This run uses the IHP SG13G2 PDK with a modified .lib file. The gates' delay, capacitance and power values were changed, so the results differ from those of the original IHP SG13G2. The other PDK files (.lef, .gds, wire RC) are unchanged.

## src/rtl/dot_accumulator.sv

```systemverilog
// Dot-product accumulator behind the SIMD MAC adder tree: sums cfg_len_i partial sums,
// rounds/shifts/saturates each result and buffers it in a 2-entry valid/ready queue.
module dot_accumulator #(
   parameter int SUM_W   = 20,
   parameter int MAX_LEN = 256,
   parameter int LEN_W   = $clog2(MAX_LEN + 1),
   parameter int ACC_W   = SUM_W + $clog2(MAX_LEN),
   parameter int OUT_W   = 16,
   parameter int SHIFT_W = $clog2(ACC_W)
) (
   input  logic                       clk,
   input  logic                       rst,
   input  logic                       sum_valid_i,
   input  logic signed [SUM_W-1:0]    sum_i,
   input  logic        [LEN_W-1:0]    cfg_len_i,
   input  logic        [SHIFT_W-1:0]  cfg_shift_i,
   input  logic                       flush_i,
   output logic                       result_valid_o,
   input  logic                       result_ready_i,
   output logic signed [OUT_W-1:0]    result_o,
   output logic                       result_sat_o,
   output logic                       busy_o,
   output logic                       drop_err_o
);

   localparam int OUT_MAX_I = 2 ** (OUT_W - 1) - 1;
   localparam int OUT_MIN_I = -(2 ** (OUT_W - 1));
   localparam logic signed [ACC_W:0] OUT_MAX = (ACC_W + 1)'(OUT_MAX_I);
   localparam logic signed [ACC_W:0] OUT_MIN = (ACC_W + 1)'(OUT_MIN_I);

   logic        [LEN_W-1:0]   cnt;
   logic        [LEN_W-1:0]   len_q;
   logic        [LEN_W-1:0]   cfg_len_clamped;
   logic        [LEN_W-1:0]   cur_len;
   logic        [SHIFT_W-1:0] shift_q;
   logic signed [ACC_W-1:0]   acc;
   logic signed [ACC_W-1:0]   sum_ext;
   logic                      accept;
   logic                      first_beat;
   logic                      last_beat;
   logic                      done_q;

   logic signed [ACC_W:0]     acc_ext;
   logic signed [ACC_W:0]     rnd;
   logic signed [ACC_W:0]     shifted;
   logic        [OUT_W-1:0]   pp_next;
   logic                      pp_next_sat;
   logic                      pp_valid;
   logic        [OUT_W-1:0]   pp_data;
   logic                      pp_sat;

   logic        [OUT_W-1:0]   q_data [2];
   logic                      q_sat  [2];
   logic                      rd_ptr;
   logic                      wr_ptr;
   logic        [1:0]         q_count;
   logic                      q_pop;
   logic                      q_push;
   logic                      q_full;

   // The length of a group is only known on its first beat, so the compare uses the live config then.
   always_comb begin
      cfg_len_clamped = cfg_len_i;
      if (cfg_len_i == '0) begin
         cfg_len_clamped = LEN_W'(1);
      end else if (cfg_len_i > LEN_W'(MAX_LEN)) begin
         cfg_len_clamped = LEN_W'(MAX_LEN);
      end
      accept     = sum_valid_i && !flush_i;
      first_beat = (cnt == '0);
      cur_len    = first_beat ? cfg_len_clamped : len_q;
      last_beat  = accept && ((cnt + LEN_W'(1)) == cur_len);
      sum_ext    = {{(ACC_W - SUM_W){sum_i[SUM_W-1]}}, sum_i};
   end

   always_ff @(posedge clk) begin
      if (rst) begin
         cnt     <= '0;
         len_q   <= LEN_W'(1);
         shift_q <= '0;
         acc     <= '0;
         done_q  <= 1'b0;
      end else begin
         done_q <= last_beat;
         if (flush_i) begin
            cnt <= '0;
         end else if (accept) begin
            cnt <= last_beat ? '0 : cnt + LEN_W'(1);
            if (first_beat) begin
               len_q   <= cfg_len_clamped;
               shift_q <= cfg_shift_i;
               acc     <= sum_ext;
            end else begin
               acc <= acc + sum_ext;
            end
         end
      end
   end

   // One extra bit of headroom keeps the round-half-up add from overflowing.
   always_comb begin
      acc_ext     = {acc[ACC_W-1], acc};
      rnd         = '0;
      shifted     = acc_ext;
      if (shift_q != '0) begin
         rnd     = (ACC_W + 1)'(1) << (shift_q - SHIFT_W'(1));
         shifted = (acc_ext + rnd) >>> shift_q;
      end
      pp_next     = shifted[OUT_W-1:0];
      pp_next_sat = 1'b0;
      if (shifted > OUT_MAX) begin
         pp_next     = OUT_MAX[OUT_W-1:0];
         pp_next_sat = 1'b1;
      end else if (shifted < OUT_MIN) begin
         pp_next     = OUT_MIN[OUT_W-1:0];
         pp_next_sat = 1'b1;
      end
   end

   always_ff @(posedge clk) begin
      if (rst) begin
         pp_valid <= 1'b0;
         pp_data  <= '0;
         pp_sat   <= 1'b0;
      end else begin
         pp_valid <= done_q;
         pp_data  <= pp_next;
         pp_sat   <= pp_next_sat;
      end
   end

   // A full queue still takes a push when the head leaves in the same cycle.
   always_comb begin
      q_pop  = (q_count != 2'd0) && result_ready_i;
      q_full = (q_count == 2'd2);
      q_push = pp_valid && (!q_full || q_pop);
      wr_ptr = rd_ptr ^ q_count[0];
   end

   always_ff @(posedge clk) begin
      if (rst) begin
         rd_ptr     <= 1'b0;
         q_count    <= 2'd0;
         drop_err_o <= 1'b0;
      end else begin
         if (q_push) begin
            q_data[wr_ptr] <= pp_data;
            q_sat[wr_ptr]  <= pp_sat;
         end
         if (q_pop) begin
            rd_ptr <= ~rd_ptr;
         end
         case ({q_push, q_pop})
            2'b10:   q_count <= q_count + 2'd1;
            2'b01:   q_count <= q_count - 2'd1;
            default: q_count <= q_count;
         endcase
         if (pp_valid && q_full && !q_pop) begin
            drop_err_o <= 1'b1;
         end
      end
   end

   always_comb begin
      result_valid_o = (q_count != 2'd0);
      result_o       = result_valid_o ? q_data[rd_ptr] : '0;
      result_sat_o   = result_valid_o ? q_sat[rd_ptr] : 1'b0;
      busy_o         = (cnt != '0);
   end

endmodule

```

## config.mk

```make
export PLATFORM = ihp-sg13g2
export DESIGN_NAME = dot_accumulator
export DESIGN_NICKNAME = d
export VERILOG_FILES = /design/src/rtl/dot_accumulator.sv
export SDC_FILE = /design/constraint.sdc
export NUM_CORES = 1
export LEC_CHECK = 0
export ABC_AREA = 1
export BUFFER_PORTS_ARGS = -buffer_cell sg13g2_buf_2
export CORE_AREA = 25 25 162 219
export CTS_CLUSTER_SIZE = 8
export DETAILED_ROUTE_END_ITERATION = 7
export DIE_AREA = 0 0 187 244
export GPL_ROUTABILITY_DRIVEN = 0
export LIB_FILES = /design/modified/sg13g2_stdcell_typ_1p20V_25C.lib
export PLACE_DENSITY = 0.85
export RECOVER_POWER = 50
export SLEW_MARGIN = 20
export SYNTH_ARGS = -nofsm -noshare
export SYNTH_HDL_FRONTEND = slang
export SYNTH_SLANG_ARGS = --single-unit
export TNS_END_PERCENT = 10
```

## constraint.sdc

```tcl
create_clock -name clk -period 6.49 [get_ports clk]
set_input_delay 0.9735 -clock clk [delete_from_list [all_inputs] [get_ports clk]]
set_output_delay 0.9735 -clock clk [all_outputs]
set_load 0.01 [all_outputs]
```

## ihp-sg13g2_excerpts/config.mk

```make
# Excerpt of ihp-sg13g2/config.mk
# A value set with ?= is a default, which the design's own settings replace.
export DONT_USE_CELLS += \
sg13g2_lgcp_1 \
sg13g2_sighold \
sg13g2_slgcp_1 \
sg13g2_dfrbp_2
export MIN_ROUTING_LAYER    ?= Metal2
export MAX_ROUTING_LAYER    ?= Metal5
```

## ihp-sg13g2_excerpts/tech.lef

```lef
# Excerpt of ihp-sg13g2/lef/sg13g2_tech.lef
LAYER Metal2
  TYPE ROUTING ;
  DIRECTION VERTICAL ;
  PITCH 0.48 ;
  WIDTH 0.20 ;
END Metal2
LAYER Metal3
  TYPE ROUTING ;
  DIRECTION HORIZONTAL ;
  PITCH 0.42 ;
  WIDTH 0.20 ;
END Metal3
LAYER Metal4
  TYPE ROUTING ;
  DIRECTION VERTICAL ;
  PITCH 0.48 ;
  WIDTH 0.20 ;
END Metal4
LAYER Metal5
  TYPE ROUTING ;
  DIRECTION HORIZONTAL ;
  PITCH 0.42 ;
  WIDTH 0.20 ;
END Metal5
# Excerpt of ihp-sg13g2/lef/sg13g2_stdcell.lef
SITE CoreSite
  CLASS CORE ;
  SIZE 0.48 BY 3.78 ;
END CoreSite
```

## ihp-sg13g2_excerpts/setRC.tcl

```tcl
# Excerpt of ihp-sg13g2/setRC.tcl
# Resistance in kohm and capacitance in pF, per um of wire. Final timing uses extracted values instead.
set_layer_rc -layer Metal2 -resistance 2.53519E-03 -capacitance 1.69121E-04
set_layer_rc -layer Metal3 -resistance 1.54329E-03 -capacitance 1.82832E-04
set_layer_rc -layer Metal4 -resistance 6.31424E-04 -capacitance 1.66454E-04
set_layer_rc -layer Metal5 -resistance 6.84051E-04 -capacitance 8.57431E-05
set_wire_rc -signal -resistance 2.07259E-03 -capacitance 1.73072E-04
set_wire_rc -clock -resistance 2.48603E-03 -capacitance 1.44812E-04
```

## ihp-sg13g2_excerpts/modified/cells.lib

```liberty
/* Modified .lib (not the original IHP SG13G2 values) */
/* An excerpt, not the whole library; the values are the modified ones that the flow read. Cells:
   for some kinds of gate, the type with the most total area after synthesis of the first run. It
   also covers part of the worst setup path after layout of the first run. Some of that path's arcs
   have their delay table, with only the index points near the path's slews and loads. Further
   tables are examples, with their first few index points only. Everything else is left out. */
/* /design/modified/sg13g2_stdcell_typ_1p20V_25C.lib (modified) */
library (sg13g2_stdcell_typ_1p20V_25C) {
  delay_model : table_lookup;
  capacitive_load_unit (1,pf);
  leakage_power_unit : "1pW";
  time_unit : "1ns";
  voltage_unit : "1V";
  nom_voltage : 1.2;
  power_lut_template (POWER_7x7ds1) {
    variable_1 : input_transition_time;
    variable_2 : total_output_net_capacitance;
  }
  lu_table_template (TIMING_DELAY_7x7ds1) {
    variable_1 : input_net_transition;
    variable_2 : total_output_net_capacitance;
  }
  power_lut_template (passive_POWER_7x1ds1) {
    variable_1 : input_transition_time;
  }
  cell (sg13g2_a21oi_1) {
    area : 9.072;
    cell_leakage_power : 65.2519;
    pin (Y) {
      direction : "output";
      function : "!((A1*A2)+B1)";
      internal_power () {
        related_pin : "B1";
        rise_power (POWER_7x7ds1) {
          index_1 ("0.0186, 0.0966");
          index_2 ("0.001, 0.0234, 0.039");
          values ( \
            "0.00425523, 0.00510423, 0.00502591", \
            "0.00414244, 0.00463202, 0.00472315" \
          );
        }
      }
    }
    pin (A1) {
      direction : "input";
      capacitance : 0.00268239;
    }
    pin (A2) {
      direction : "input";
      capacitance : 0.00271405;
    }
    pin (B1) {
      direction : "input";
      capacitance : 0.00256168;
    }
  }
  cell (sg13g2_a21oi_2) {
    area : 14.5152;
    pin (Y) {
      direction : "output";
      function : "!((A1*A2)+B1)";
      timing () {
        related_pin : "A2";
        timing_sense : negative_unate;
        timing_type : combinational;
        cell_fall (TIMING_DELAY_7x7ds1) {
          index_1 ("0.0186, 0.0966, 0.174, 0.3294");
          index_2 ("0.001, 0.0468");
          values ( \
            "0.0313583, 0.106202", \
            "0.0528994, 0.13499", \
            "0.0667102, 0.159837", \
            "0.0856933, 0.20087" \
          );
        }
      }
    }
    pin (A1) {
      direction : "input";
      capacitance : 0.00517361;
    }
    pin (A2) {
      direction : "input";
      capacitance : 0.00541145;
    }
    pin (B1) {
      direction : "input";
      capacitance : 0.0050197;
    }
  }
  cell (sg13g2_and2_1) {
    area : 9.072;
    cell_leakage_power : 79.8138;
    pin (X) {
      direction : "output";
      function : "(A*B)";
      timing () {
        related_pin : "A";
        timing_sense : positive_unate;
        timing_type : combinational;
        cell_rise (TIMING_DELAY_7x7ds1) {
          index_1 ("0.0186, 0.0966");
          index_2 ("0.001, 0.0234, 0.039");
          values ( \
            "0.0722643, 0.147239, 0.194876", \
            "0.107351, 0.183387, 0.23094" \
          );
        }
      }
    }
    pin (A) {
      direction : "input";
      capacitance : 0.00264426;
    }
    pin (B) {
      direction : "input";
      capacitance : 0.00263756;
    }
  }
  cell (sg13g2_buf_1) {
    area : 7.2576;
    cell_leakage_power : 76.1187;
    pin (X) {
      direction : "output";
      function : "A";
      timing () {
        related_pin : "A";
        timing_sense : positive_unate;
        timing_type : combinational;
        cell_rise (TIMING_DELAY_7x7ds1) {
          index_1 ("0.0186, 0.0966, 0.174, 0.3294, 0.6408");
          index_2 ("0.0234, 0.039, 0.0648");
          values ( \
            "0.0714953, 0.0985124, 0.143108", \
            "0.0925214, 0.119582, 0.164108", \
            "0.105883, 0.132893, 0.177493", \
            "0.125676, 0.152635, 0.197034", \
            "0.154385, 0.181113, 0.225455" \
          );
        }
      }
    }
    pin (A) {
      direction : "input";
      capacitance : 0.00255763;
    }
  }
  cell (sg13g2_dfrbpq_1) {
    area : 48.9888;
    cell_leakage_power : 193.996;
    pin (Q) {
      direction : "output";
      function : "IQ";
      timing () {
        related_pin : "CLK";
        timing_sense : non_unate;
        timing_type : rising_edge;
        cell_rise (TIMING_DELAY_7x7ds1) {
          index_1 ("0.0186, 0.0966, 0.174");
          index_2 ("0.039, 0.0648");
          values ( \
            "0.188059, 0.239087", \
            "0.215225, 0.265999", \
            "0.233356, 0.284122" \
          );
        }
      }
    }
    pin (CLK) {
      direction : "input";
      capacitance : 0.00371137;
      internal_power () {
        rise_power (passive_POWER_7x1ds1) {
          index_1 ("0.0186, 0.0966");
          values ( \
            "0.0115991, 0.0111935" \
          );
        }
      }
    }
    pin (D) {
      direction : "input";
      capacitance : 0.00190229;
    }
    pin (RESET_B) {
      direction : "input";
      capacitance : 0.00681612;
    }
    ff (IQ,IQN) {
      clear : "RESET_B'";
      clocked_on : "CLK";
      next_state : "D";
    }
  }
  cell (sg13g2_inv_1) {
    area : 5.4432;
    cell_leakage_power : 25.2013;
    pin (Y) {
      direction : "output";
      function : "!(A)";
      timing () {
        related_pin : "A";
        timing_sense : negative_unate;
        timing_type : combinational;
        cell_rise (TIMING_DELAY_7x7ds1) {
          index_1 ("0.0186, 0.0966");
          index_2 ("0.001, 0.0234");
          values ( \
            "0.0234438, 0.0967825", \
            "0.0454101, 0.145212" \
          );
        }
      }
    }
    pin (A) {
      direction : "input";
      capacitance : 0.00263805;
    }
  }
  cell (sg13g2_mux2_1) {
    area : 18.144;
    cell_leakage_power : 162.584;
    pin (X) {
      direction : "output";
      function : "(!S*A0)+(S*A1)";
      timing () {
        related_pin : "A0";
        timing_sense : positive_unate;
        timing_type : combinational;
        cell_rise (TIMING_DELAY_7x7ds1) {
          index_1 ("0.0186, 0.0966");
          index_2 ("0.001, 0.0234, 0.039");
          values ( \
            "0.0800954, 0.151691, 0.196694", \
            "0.1161, 0.188033, 0.233133" \
          );
        }
      }
    }
    pin (A0) {
      direction : "input";
      capacitance : 0.00286397;
    }
    pin (A1) {
      direction : "input";
      capacitance : 0.00297115;
    }
    pin (S) {
      direction : "input";
      capacitance : 0.00520182;
    }
  }
  cell (sg13g2_nand2_1) {
    area : 7.2576;
    cell_leakage_power : 43.8726;
    pin (Y) {
      direction : "output";
      function : "!(A*B)";
      timing () {
        related_pin : "A";
        timing_sense : negative_unate;
        timing_type : combinational;
        cell_fall (TIMING_DELAY_7x7ds1) {
          index_1 ("0.0186, 0.0966, 0.174");
          index_2 ("0.001, 0.0234");
          values ( \
            "0.0298478, 0.122901", \
            "0.0524019, 0.163943", \
            "0.065115, 0.199186" \
          );
        }
      }
      internal_power () {
        related_pin : "B";
        rise_power (POWER_7x7ds1) {
          index_1 ("0.0186, 0.0966, 0.174");
          index_2 ("0.001, 0.0234");
          values ( \
            "0.00214833, 0.00231082", \
            "0.00198032, 0.00216089", \
            "0.00210844, 0.00209298" \
          );
        }
      }
    }
    pin (A) {
      direction : "input";
      capacitance : 0.00314566;
    }
    pin (B) {
      direction : "input";
      capacitance : 0.00324615;
    }
  }
  cell (sg13g2_nor2_1) {
    area : 7.2576;
    cell_leakage_power : 36.4863;
    pin (Y) {
      direction : "output";
      function : "!(A+B)";
    }
    pin (A) {
      direction : "input";
      capacitance : 0.00343597;
    }
    pin (B) {
      direction : "input";
      capacitance : 0.00329854;
    }
  }
  cell (sg13g2_nor2_2) {
    area : 10.8864;
    pin (Y) {
      direction : "output";
      function : "!(A+B)";
      timing () {
        related_pin : "B";
        timing_sense : negative_unate;
        timing_type : combinational;
        cell_rise (TIMING_DELAY_7x7ds1) {
          index_1 ("0.0186, 0.0966, 0.174");
          index_2 ("0.001, 0.0234");
          values ( \
            "0.0338564, 0.108256", \
            "0.0562275, 0.145234", \
            "0.0677391, 0.176158" \
          );
        }
      }
    }
    pin (A) {
      direction : "input";
      capacitance : 0.00655775;
    }
    pin (B) {
      direction : "input";
      capacitance : 0.00633288;
    }
  }
  cell (sg13g2_o21ai_1) {
    area : 9.072;
    cell_leakage_power : 44.324;
    pin (Y) {
      direction : "output";
      function : "!((A1+A2)*B1)";
      timing () {
        related_pin : "A1";
        timing_sense : negative_unate;
        timing_type : combinational;
        cell_rise (TIMING_DELAY_7x7ds1) {
          index_1 ("0.0186, 0.0966, 0.174");
          index_2 ("0.001, 0.0234, 0.039, 0.0648");
          values ( \
            "0.0501311, 0.16772, 0.248238, 0.381014", \
            "0.0715112, 0.192024, 0.272754, 0.405717", \
            "0.085413, 0.212824, 0.293849, 0.42697" \
          );
        }
      }
    }
    pin (A1) {
      direction : "input";
      capacitance : 0.00394471;
    }
    pin (A2) {
      direction : "input";
      capacitance : 0.0039085;
    }
    pin (B1) {
      direction : "input";
      capacitance : 0.00375527;
    }
  }
  cell (sg13g2_or2_1) {
    area : 9.072;
    cell_leakage_power : 44.809;
    pin (X) {
      direction : "output";
      function : "(A+B)";
      timing () {
        related_pin : "B";
        timing_sense : positive_unate;
        timing_type : combinational;
        cell_fall (TIMING_DELAY_7x7ds1) {
          index_1 ("0.0186, 0.0966");
          index_2 ("0.001, 0.0234");
          values ( \
            "0.0507496, 0.0889691", \
            "0.0696064, 0.108336" \
          );
        }
      }
    }
    pin (A) {
      direction : "input";
      capacitance : 0.0021725;
    }
    pin (B) {
      direction : "input";
      capacitance : 0.00202147;
    }
  }
  cell (sg13g2_tiehi) {
    area : 7.2576;
    cell_leakage_power : 23.8071;
    pin (L_HI) {
      direction : "output";
      function : "1";
    }
  }
  cell (sg13g2_xnor2_1) {
    area : 14.5152;
    cell_leakage_power : 120.756;
    pin (Y) {
      direction : "output";
      function : "!(A^B)";
      timing () {
        related_pin : "B";
        timing_sense : non_unate;
        timing_type : combinational;
        cell_rise (TIMING_DELAY_7x7ds1) {
          index_1 ("0.0186, 0.0966");
          index_2 ("0.001, 0.0234");
          values ( \
            "0.030641, 0.117137", \
            "0.0490354, 0.140545" \
          );
        }
      }
    }
    pin (A) {
      direction : "input";
      capacitance : 0.00708346;
    }
    pin (B) {
      direction : "input";
      capacitance : 0.00641127;
    }
  }
}
```

# results with the modified .lib
The excerpt's cells in the synthesized netlist of the first run
{ "synth_cell_usage": {"columns": ["lib_cell", "count", "total_area_um2"], "rows": [
  ["dfrbpq_1", 109, 5339.8],
  ["a21oi_1", 206, 1868.8],
  ["nand2_1", 175, 1270.1],
  ["o21ai_1", 136, 1233.8],
  ["nor2_1", 158, 1146.7],
  ["inv_1", 172, 936.2],
  ["a21oi_2", 47, 682.2],
  ["xnor2_1", 36, 522.5],
  ["buf_1", 61, 442.7],
  ["mux2_1", 23, 417.3],
  ["and2_1", 24, 217.7],
  ["or2_1", 15, 136.1],
  ["nor2_2", 8, 87.1],
  ["tiehi", 1, 7.3],
  ["other types (25)", 213, 2390.2],
  ["total", 1384, 16698.6]
]} }

Cell delays on the worst setup path of the routed design of the first run
Extracted parasitics: loads include the wires, and delays are computed at the effective capacitance, not at the whole load.
{ "layout_launch": {"path_kind": "reg2reg", "launch_clock_arrival_ns": 0.1768} }
{ "layout_path_arcs": {"columns": ["lib_cell", "pins", "edge_in_out", "input_wire_delay_ns", "input_transition_ns", "fanout", "load_cap_pF", "cell_delay_ns", "t_out_ns"], "rows": [
  ["dfrbpq_1", "CLK->Q", "rise->rise", 0.0000, 0.0204, 8, 0.0405, 0.1914, 0.3682],
  ["buf_1", "A->X", "rise->rise", 0.0005, 0.1202, 7, 0.0344, 0.1153, 0.4841],
  ["buf_1", "A->X", "rise->rise", 0.0005, 0.0905, 8, 0.0346, 0.1100, 0.5946],
  ["buf_1", "A->X", "rise->rise", 0.0003, 0.0908, 8, 0.0410, 0.1209, 0.7158],
  ["nand2_2", "B->Y", "rise->fall", 0.0004, 0.1069, 4, 0.0287, 0.1272, 0.8435],
  ["nor2_2", "B->Y", "fall->rise", 0.0003, 0.1008, 3, 0.0146, 0.1114, 0.9552],
  ["nand2_1", "A->Y", "rise->fall", 0.0001, 0.0943, 1, 0.0070, 0.0816, 1.0369],
  ["xor2_1", "B->X", "fall->fall", 0.0000, 0.0683, 2, 0.0135, 0.0878, 1.1248],
  ["o21ai_1", "A1->Y", "fall->rise", 0.0001, 0.0648, 3, 0.0150, 0.1372, 1.2621],
  ["a21oi_1", "A1->Y", "rise->fall", 0.0001, 0.1342, 2, 0.0099, 0.0952, 1.3574],
  ["or2_1", "B->X", "fall->fall", 0.0000, 0.0696, 1, 0.0065, 0.0724, 1.4299],
  ["a21oi_2", "A1->Y", "fall->rise", 0.0001, 0.0221, 2, 0.0150, 0.0656, 1.4956],
  ["[... 9 more ...]", null, null, null, null, null, null, null, null],
  ["o21ai_1", "A2->Y", "fall->rise", 0.0001, 0.0564, 4, 0.0310, 0.2145, 2.4517],
  ["a21oi_2", "A1->Y", "rise->fall", 0.0004, 0.2461, 2, 0.0145, 0.1041, 2.5561],
  ["xnor2_1", "B->Y", "fall->rise", 0.0002, 0.0724, 1, 0.0060, 0.0632, 2.6194],
  ["a21oi_2", "A1->Y", "rise->fall", 0.0000, 0.0545, 5, 0.0240, 0.0777, 2.6972],
  ["o21ai_1", "A2->Y", "fall->rise", 0.0002, 0.0696, 2, 0.0170, 0.1449, 2.8423],
  ["a21oi_2", "A1->Y", "rise->fall", 0.0004, 0.1485, 2, 0.0090, 0.0746, 2.9173],
  ["a21oi_1", "A1->Y", "fall->rise", 0.0001, 0.0504, 3, 0.0149, 0.1082, 3.0256],
  ["nand2_1", "B->Y", "rise->fall", 0.0003, 0.1170, 1, 0.0044, 0.0794, 3.1053],
  ["or3_1", "B->X", "fall->fall", 0.0000, 0.0482, 1, 0.0053, 0.0903, 3.1957],
  ["o21ai_1", "A1->Y", "fall->rise", 0.0000, 0.0235, 5, 0.0285, 0.1952, 3.3909],
  ["buf_1", "A->X", "rise->rise", 0.0002, 0.2277, 6, 0.0408, 0.1424, 3.5336],
  ["a21oi_2", "A2->Y", "rise->fall", 0.0009, 0.1067, 1, 0.0047, 0.0615, 3.5960]
]} }
{ "layout_capture": {"t_arrival_ns": 3.5960, "required_time_ns": 6.5827, "path_slack_ns": 2.9867} }

# results with the modified .lib
==> run metrics, run 1 <==
clock latency on the worst-skew pair=approximately 0.19 ns; Setup TNS=0 ns; Root Driver=buf_8; register area share after synthesis=32.0%; Core ar.=roughly 26,000 sq um; max incr delay on CP=between 0.2 and 0.25 ns; vias=approximately 9,600; reg2reg end=pp_data[9]; gr ovfl total=0; Worst Path Arrival=3.60 ns; slew at the pin closest to its max-slew limit=0.394 ns; CP endpoint kind=register; number of buffers added on ports=58; ANT nets after route=0; minimum clock period=3.50 ns; Final Instance Area=18,800 sq um; Final #Nets=1,625; WL final=34.1 mm; Avg WL per Cell=21.5 um; Fin. Hold Viols=0; Cell variety after synth=39; Hold Path Depth=1; launch point of the worst path=shift_q[1]; Site Rows=50; syn avg cell area=12.1 sq um; largest area contributor in the netlist=dfrbpq_1; most common cell in the netlist=a21oi_1; FILL cells=1,288; initial drt markers=981; Post-DP Area=about 18,000 sq um; CP max FO=8; P_leak=between 0.2 and 0.25 uW; Max-Cap Viols=0; All-Layer GR Usage=10.2%; Pre-antenna DRT Iters=5; # hold bufs at CTS=0; power per cell area=121 nW/um^2; synthesized netlist cell count=between 1,000 and 1,500; FF-to-FF Start=shift_q[1]; Top FF cell, synth=dfrbpq_1; leading post-synthesis cells by cell area=dfrbpq_1 (32%), a21oi_1 (11%), nand2_1 (7.6%); Worst-path clk slew=0.02 ns; synth cell count leaders=a21oi_1 (206), nand2_1 (175), inv_1 (172), nor2_1 (158), o21ai_1 (136); critical path class=reg2reg; ANT cells=0; violated checks=fanout limit; RSZ-0062 raised after global routing=false; total power=2270 uW; Period Utilization, post-route=54.0%; initial antenna violation count=0; Startpoint Class=register; max-fanout violation count=1; final design utilization=approximately 73%; Max clock buf depth=2; Worst Reg-to-Reg Cells=32; Num CTS Buffers=17; Yosys top cell area share=a little under a third; Cell Area, Synth=16,700 sq um; number of gates resized after CTS=0; Well Taps=0; area grow syn2layout=12.4%; number of H-tree levels=4; outcome=finished, violations left; FF+latch count, synth=between 100 and 150; Die ar.=between 40,000 and 50,000 sq um; first-pass GRT wire length=between 50 and 60 mm; multi-input logic area=slightly below 10,000 sq um; Rel. slew slack=84.3%; peak supply drop=2.14 mV; Reg2Reg Setup Slack=2.99 ns; Hold Crit Class=reg2reg; Yosys warning total=1; CP endpoint=pp_data[9]; Die X=187 um; postcts setup bufs=0; clk_skew=0.0179 ns; Fmax=285 MHz; Worst EP required=6.58 ns; vias in the first global route=8,812; register area=~5300 sq um; CP max-delay cell=o21ai_1; DP HPWL=roughly 28 mm; setup violators final=0; IO Count=59; CTS tree=built; fin. max-slew vios=0; largest net degree at the start of global routing=17; via/cell ratio=between 6 and 7; fraction of layout instances using a drive strength above 1=9.26%; clk sink count=109; initial core utilization=64.8%; Vert. Die Dim=~240 um; CP dominant cell by count=a21oi_2; Remaining DRCs=0
-- critical path: cells and delay by family (launching register included) --
kind / cells / cell delay [ns]
flops: 1 / 0.19
buf+inv: 4 / 0.49
simple gates: 8 / 0.73
compound gates: 18 / 1.85
xor+xnor: 2 / 0.15
-- through the flow --
step,setup slack (ns),hold WS (ns),std cells
after detailed placement,2.89,0.201,1567
after global placement,2.98,0.202,1567
after CTS,3.02,0.185,1587
after global routing,2.65,0.212,1587
final,2.99,0.206,1587
after floorplan,3.33,0.198,1492
-- state kept, by name, indices dropped and copies added, names as in the netlist, named ones only --
| register | count |
|---|---|
| acc | 28 |
| cnt | 9 |
| done_q | 1 |
| drop_err_o | 1 |
| len_q | 9 |
| pp_data | 16 |
| pp_sat | 1 |
| pp_valid | 1 |
| q_count | 2 |
| q_data | 32 |
| q_sat | 2 |
| rd_ptr | 1 |
| shift_q | 5 |
-- worst min path at each step --
stage,startpoint,endpoint,slack [ns]
after global placement,done_q,pp_valid,0.20
final,done_q,pp_valid,0.21
after CTS,done_q,pp_valid,0.18
after global routing,pp_data[15],q_data[0][15],0.21
after floorplan,done_q,pp_valid,0.20
after detailed placement,done_q,pp_valid,0.20
-- logic make-up (layout without fill, tap and decap cells) --
kind of cell,Yosys count,count (layout),synth area share (%)
AND/OR/NAND/NOR,502,502,24.6
XOR/XNOR,54,54,4.69
other,1,109,0.0435
AO/OA/AOI/OAI,437,437,26.0
multiplexers,23,23,2.50
flip-flops,109,109,32.0
buffers and inverters,258,353,10.1
-- final cells by class --
class | count | area share (%)
repair buffers | 147 | 6.05
inverters | 186 | 5.62
multi-input cells | 1016 | 51.4
tie cells | 109 | 4.21
flip-flops and latches | 109 | 28.4
clock buffers | 20 | 4.22
-- layer usage --
layer   up-vias  track usage [%]  wire length [um]
Metal1     4912                -                 -
Metal2     4123             28.5             18600
Metal3      519             12.6             11900
Metal4        6             1.49              3550
Metal5        -                0                36
-- power breakdown --
group	switching, uW	internal, uW
Clock	238	656
Combinational	199	173
Sequential	18.5	986
-- layout by cell type, fill, tap and decap left out, types with 3 or more instances in the layout --
cell type | netlist | final
a21oi_1 | 206 | 206
nand2_1 | 175 | 175
inv_1 | 172 | 172
nor2_1 | 158 | 158
o21ai_1 | 136 | 136
dfrbpq_1 | 109 | 109
tiehi | 1 | 109
buf_1 | 61 | 109
a21oi_2 | 47 | 47
buf_2 | 4 | 38
xnor2_1 | 36 | 36
a22oi_1 | 31 | 31
nand3_1 | 28 | 28
and2_1 | 24 | 24
mux2_1 | 23 | 23
nor2b_1 | 18 | 18
xor2_1 | 18 | 18
nand2b_1 | 17 | 17
buf_16 | 1 | 16
or2_1 | 15 | 15
nand2_2 | 14 | 14
nor3_1 | 12 | 12
a21o_1 | 11 | 11
or3_1 | 10 | 10
inv_2 | 9 | 9
nor2_2 | 8 | 8
a221oi_1 | 6 | 6
inv_4 | 5 | 5
or4_1 | 5 | 5
nand4_1 | 5 | 5
nand3b_1 | 3 | 3
nor4_1 | 3 | 3
nor2b_2 | 3 | 3
buf_4 | 3 | 3
Power figures use the tool's default switching activity.
==> run 2: changes to the inputs <==
Settings changed: CORE_AREA 25 25 162 219 to 25 25 171 232, DIE_AREA 0 0 187 244 to 0 0 196 257, PLACE_DENSITY 0.85 to 0.79.
Clock period 6.49 ns to 3 ns, I/O delays scaled along.
# results with the modified .lib
==> run 2 against run 1 <==
  * The flow still finishes with violations (fanout limit)
  * Utilization shrank 7.7 points
  * Worst hold slack improved by 0.0020 ns
  * Wire length is 3.8% higher
  * Critical endpoint is now pp_data[3]
  * Combinational power increased by 130%
==> run metrics, run 2 (synthesis gave the netlist of run 1 again) <==
gr ovfl total=0 (unchanged); clk sink count=109 (unchanged); CTS tree=built; Hold Path Depth=1 (unchanged); area grow syn2layout=15.9%; Reg2Reg Setup Slack=0.11 ns (-2.87 ns); WL final=35.4 mm (+3.8%); Top Registers=q_data: 32 flops, acc: 28 flops, pp_data: 16 flops; Vert. Die Dim=257 um (+5.3%); register ranked first by flip-flop count=q_data; CP max-delay cell=dfrbpq_2; reg2reg end=pp_data[3]; Worst Reg-to-Reg Cells=36 (+13%); max reg flops=32 (unchanged); initial core utilization=56.3% (-8.6 points); DP HPWL=29.0 mm (+5.3%); slew at the pin closest to its max-slew limit=0.477 ns (+0.0831 ns); P_leak=0.322 uW (+35%); max incr delay on CP=0.16 ns (-0.05 ns); ANT nets after route=0 (unchanged); Core ar.=29,700 sq um (+15%); Startpoint Class=register; setup violators final=0 (unchanged); Max-Cap Viols=0 (unchanged); IO Count=59 (unchanged); register area=5340 sq um (about the same); Fin. Hold Viols=0 (unchanged); largest net degree at the start of global routing=17 (unchanged); Final #Nets=1,677 (+3.2%); FILL cells=1,654 (+28%); number of buffers added on ports=58 (unchanged); CP max FO=8 (unchanged); Hold Crit Class=reg2reg; Placed Cells incl. Taps=1,598 (+2.0%); Hold Path Sink=pp_valid; outcome=finished, violations left; fin. max-slew vios=0 (unchanged); CP dominant cell by count=a21oi_2; CP endpoint kind=register; clock latency on the worst-skew pair=0.18 ns (about the same); most frequent cells in the layout=a21oi_1 (191), nand2_1 (172), inv_1 (169); Die X=196 um (+4.8%); Remaining DRCs=0 (unchanged); vias=9,705 (+1.5%); commonest non-fill, non-tap cell in the layout=a21oi_1; min-delay src=done_q; Setup TNS=0 ns (unchanged); Root Driver=buf_8; Worst-path clk slew=0.02 ns (about the same); initial drt markers=897 (-8.6%); Die ar.=50,400 sq um (+10%); Avg WL per Cell=21.6 um (+0.46%); number of H-tree levels=4 (unchanged); fraction of layout instances using a drive strength above 1=12.0% (+2.7 points); vias in the first global route=8,919 (+1.2%); Rel. slew slack=81.0% (-3.3 points); Period Utilization, post-route=96.2% (+42 points); max-fanout violation count=1 (unchanged); initial antenna violation count=0 (unchanged); Site Rows=54 (+8.0%); Pre-antenna DRT Iters=5 (unchanged); Worst Path Arrival=2.98 ns (-0.62 ns); All-Layer GR Usage=9.24% (-0.94 points); violated checks=fanout limit; critical path class=reg2reg; # hold bufs at CTS=0 (unchanged); Max clock buf depth=2 (unchanged); Worst EP required=3.09 ns (-3.49 ns); FF-to-FF Start=shift_q[1]; via/cell ratio=5.92 (-1.7%); power per cell area=257 nW/um^2 (+110%); minimum clock period=2.89 ns (-0.617 ns); multi-input logic area=9800 sq um (+1.5%); Non-Filler Instances=1,639 (+3.3%); ANT cells=0 (unchanged); peak supply drop=11.2 mV (+420%); first-pass GRT wire length=55.5 mm (+1.2%); Num CTS Buffers=17 (unchanged); Well Taps=0 (unchanged); Fmax=346 MHz (+21%); clk_skew=0.00343 ns (-0.0144 ns)
## run 2: changes by cell type in the layout (fill, tap and decap cells not counted), sizes merged
cell / delta
buf: +52
## run 2: final cells by class
cell class | count | share of cell area [%]
multi-input cells | 1016 | 50.6
flip-flops and latches | 109 | 27.6
repair buffers | 199 | 8.12
inverters | 186 | 5.48
clock buffers | 20 | 4.10
tie cells | 109 | 4.09
## run 2: repair_timing
item	4_1_cts	5_1_grt
gates resized for setup	0	39
endpoints found under the setup margin	0	21
setup buffers	0	21
## run 2: worst max-delay path: cells and delay by family, from the launching register on
kind / cells / cell delay, ns
AO/OA/AOI/OAI: 18 / 1.35
XOR/XNOR: 1 / 0.10
buffers and inverters: 7 / 0.42
flip-flops: 1 / 0.16
AND/OR/NAND/NOR: 10 / 0.78
## run 2: stage by stage
stage	instance area (sq um)	setup slack (ns)	util [%]	total power (uW)	hold slack, ns
after floorplan	17500	0.367	-	2810	0.198
after global placement	18300	0.0521	61.5	2980	0.202
after detailed placement	18300	0.0430	61.5	3000	0.207
after CTS	19100	0.0553	64.2	4940	0.206
after global routing	19400	-0.0802	65.2	5120	0.212
final	19400	0.114	65.2	4970	0.208
## run 2: routing by layer
layer | wire length, um | up-vias | global-route usage [%]
Metal1 | - | 5025 | -
Metal3 | 12400 | 461 | 11.6
Metal4 | 3820 | 0 | 1.07
Metal2 | 19200 | 4219 | 26.2
Metal5 | 0 | - | 0
## run 2: how the worst max path moves through the flow
stage / from / end / slack (ns) / depth (start not counted)
global placement: shift_q[0] / pp_data[1] / 0.05 / 31
floorplan: sum_i[1] / acc[25] / 0.37 / 30
finish: shift_q[1] / pp_data[3] / 0.11 / 36
CTS: shift_q[0] / pp_data[1] / 0.06 / 31
detailed placement: sum_i[0] / acc[25] / 0.04 / 32
global route: shift_q[1] / pp_data[3] / -0.08 / 35
## run 2: power breakdown
| part | switching [uW] | internal, uW | total (uW) |
|---|---|---|---|
| Sequential | 40.3 | 2130 | 2180 |
| Clock | 509 | 1420 | 1930 |
| Combinational | 450 | 415 | 865 |
| Total | 999 | 3970 | 4970 |
==> run 3: changes to the inputs <==
--- a/config.mk
+++ b/config.mk
@@ -8,8 +8,8 @@
 export ABC_AREA = 1
 export BUFFER_PORTS_ARGS = -buffer_cell sg13g2_buf_2
-export CORE_AREA = 25 25 171 232
+export CORE_AREA = 18 18 164 225
 export CTS_CLUSTER_SIZE = 8
 export DETAILED_ROUTE_END_ITERATION = 7
-export DIE_AREA = 0 0 196 257
+export DIE_AREA = 0 0 182 243
 export GPL_ROUTABILITY_DRIVEN = 0
 export LIB_FILES = /design/modified/sg13g2_stdcell_typ_1p20V_25C.lib
==> constraint.sdc (replaced) <==
create_clock -name clk -period 3 [get_ports clk]
set_input_delay 0.45 -clock clk [delete_from_list [all_inputs] [get_ports clk]]
set_output_delay 0.45 -clock clk [all_outputs]
set_load 0.1 [all_outputs]
# results with the modified .lib
==> run 3 against run 2 <==
  * The flow still finishes with violations (fanout limit)
  * Highest routed layer is now Metal5
  * Clock skew up 0.027 ns
  * Sequential cell count unchanged
  * Critical path depth down 2
  * Design area up 0.16%
==> run metrics, run 3 (synthesis gave the netlist of run 1 again) <==
CP max-delay cell=dfrbpq_1; Core ar.=29,700 sq um (unchanged); FF-to-FF Start=shift_q[1]; Max clock buf depth=2 (unchanged); number of buffers added on ports=58 (unchanged); Flop pwr share=43.8% (about the same); fraction of layout instances using a drive strength above 1=12.6% (+0.59 points); critical path class=reg2reg; initial antenna violation count=0 (unchanged); Well Taps=0 (unchanged); gr ovfl total=0 (unchanged); Worst Reg-to-Reg Cells=34 (-5.6%); min-delay src=done_q; Worst-path clk slew=0.02 ns (about the same); Comb pwr share=17.5% (about the same); Setup TNS=0 ns (unchanged); outcome=finished, violations left; most frequent cells in the layout=a21oi_1 (192), nand2_1 (171), inv_1 (169); clock latency on the worst-skew pair=0.20 ns (+0.02 ns); All-Layer GR Usage=10.3% (+1.0 points); via/cell ratio=5.85 (-1.2%); P_leak=0.319 uW (-1.0%); slew at the pin closest to its max-slew limit=0.405 ns (-0.0712 ns); peak supply drop=6.84 mV (-39%); number of H-tree levels=4 (unchanged); Max-Cap Viols=0 (unchanged); setup violators final=0 (unchanged); Remaining DRCs=0 (unchanged); power per cell area=256 nW/um^2 (about the same); Vert. Die Dim=243 um (-5.4%); Rel. slew slack=83.8% (+2.8 points); Die ar.=44,200 sq um (-12%); Fin. Hold Viols=0 (unchanged); Worst Path Arrival=2.97 ns (about the same); ANT cells=0 (unchanged); Root Driver=buf_8; violated checks=fanout limit; Die X=182 um (-7.1%); largest net degree at the start of global routing=17 (unchanged); Hold Path Depth=1 (unchanged); clk sink count=109 (unchanged); CP max FO=8 (unchanged); Final #Nets=1,679 (+0.12%); # hold bufs at CTS=0 (unchanged); vias=9,605 (-1.0%); FILL cells=1,674 (+1.2%); Fin Hold WS=0.204 ns (-0.00387 ns); Worst EP required=3.11 ns (+0.02 ns); area grow syn2layout=16.1%; Pre-antenna DRT Iters=5 (unchanged); Avg WL per Cell=20.7 um (-3.9%); initial drt markers=809 (-9.8%); Post-DP Area=18,200 sq um (-0.40%); max reg flops=32 (unchanged); Hold Path Sink=pp_valid; WP depth=34 (-5.6%); Top Registers=q_data: 32 flops, acc: 28 flops, pp_data: 16 flops; initial core utilization=56.3% (unchanged); Period Utilization, post-route=95.5% (-0.73 points); CTS tree=built; ANT nets after route=0 (unchanged); clk_skew=0.0307 ns (+0.0273 ns); Final Instance Area=19,400 sq um (+0.16%); Top delay family on crit path=compound AO/OA/AOI/OAI gates; Psw=1000 uW (+0.21%); Bufs and invs on worst path=6 (-1); Startpoint Class=register; CP dominant cell by count=a21oi_2; Int Pwr=3970 uW (about the same); Reg2Reg Setup Slack=0.14 ns (+0.02 ns); max incr delay on CP=0.18 ns (+0.02 ns); commonest non-fill, non-tap cell in the layout=a21oi_1; IO Count=59 (unchanged); Fmax=349 MHz (+0.76%); DP HPWL=27.3 mm (-5.7%); first-pass GRT wire length=53.6 mm (-3.4%); switch share=20.1% (+0.030 points); WL final=34.0 mm (-3.8%); CP endpoint kind=register; max-fanout violation count=1 (unchanged); Hold Crit Class=reg2reg; vias in the first global route=8,685 (-2.6%); Site Rows=54 (unchanged); Num CTS Buffers=17 (unchanged); Clk pwr share=38.7% (about the same); reg2reg end=pp_data[0]; register ranked first by flip-flop count=q_data; fin. max-slew vios=0 (unchanged); minimum clock period=2.86 ns (-0.0219 ns)
==> run 3: through the flow <==
step                power [uW]  worst slack (ns)  util [%]  cells
floorplan                 2820             0.367         -   1492
global placement          2990          -0.00416      61.3   1590
detailed placement        3000           -0.0641      61.3   1590
CTS                       4940            0.0104      63.9   1610
global route              5150           -0.0465      65.3   1641
finish                    4970             0.136      65.3   1641
==> run 3: area by class of cell <==
| type | instances | area (sq um) | share of cell area (%) |
|---|---|---|---|
| multi-input cells | 1016 | 9800 | 50.5 |
| flip-flops and latches | 109 | 5340 | 27.6 |
| repair buffers | 201 | 1590 | 8.22 |
| inverters | 186 | 1070 | 5.51 |
| clock buffers | 20 | 793 | 4.09 |
| tie cells | 109 | 791 | 4.08 |
==> run 3: power groups by stage <==
stage	combinational, uW	clock [uW]	sequential [uW]
after global placement	802	0	2180
after global routing	947	2020	2180
after detailed placement	814	0	2180
after floorplan	656	0	2170
final	872	1920	2170
after CTS	818	1950	2170
==> run 3: what timing repair did <==
action                     4_1_cts  5_1_grt
gates resized for setup          0       46
setup buffers                    0       31
setup endpoints to repair        0       22
==> run 3: metal layers <==
layer | up-vias | routed length [um] | track usage, %
Metal5 | - | 39 | 0
Metal4 | 7 | 3140 | 1.02
Metal3 | 413 | 12000 | 12.9
Metal2 | 4160 | 18800 | 29.5
Metal1 | 5025 | - | -
==> run 3: how the worst max path moves through the flow <==
stage,startpoint,to,slack (ns)
2_1_floorplan,sum_i[1],acc[25],0.37
3_3_place_gp,sum_i[0],acc[25],-0.004
3_5_place_dp,sum_i[0],acc[26],-0.06
4_1_cts,shift_q[1],pp_data[0],0.01
5_1_grt,shift_q[3],pp_data[9],-0.05
6_report,shift_q[1],pp_data[0],0.14
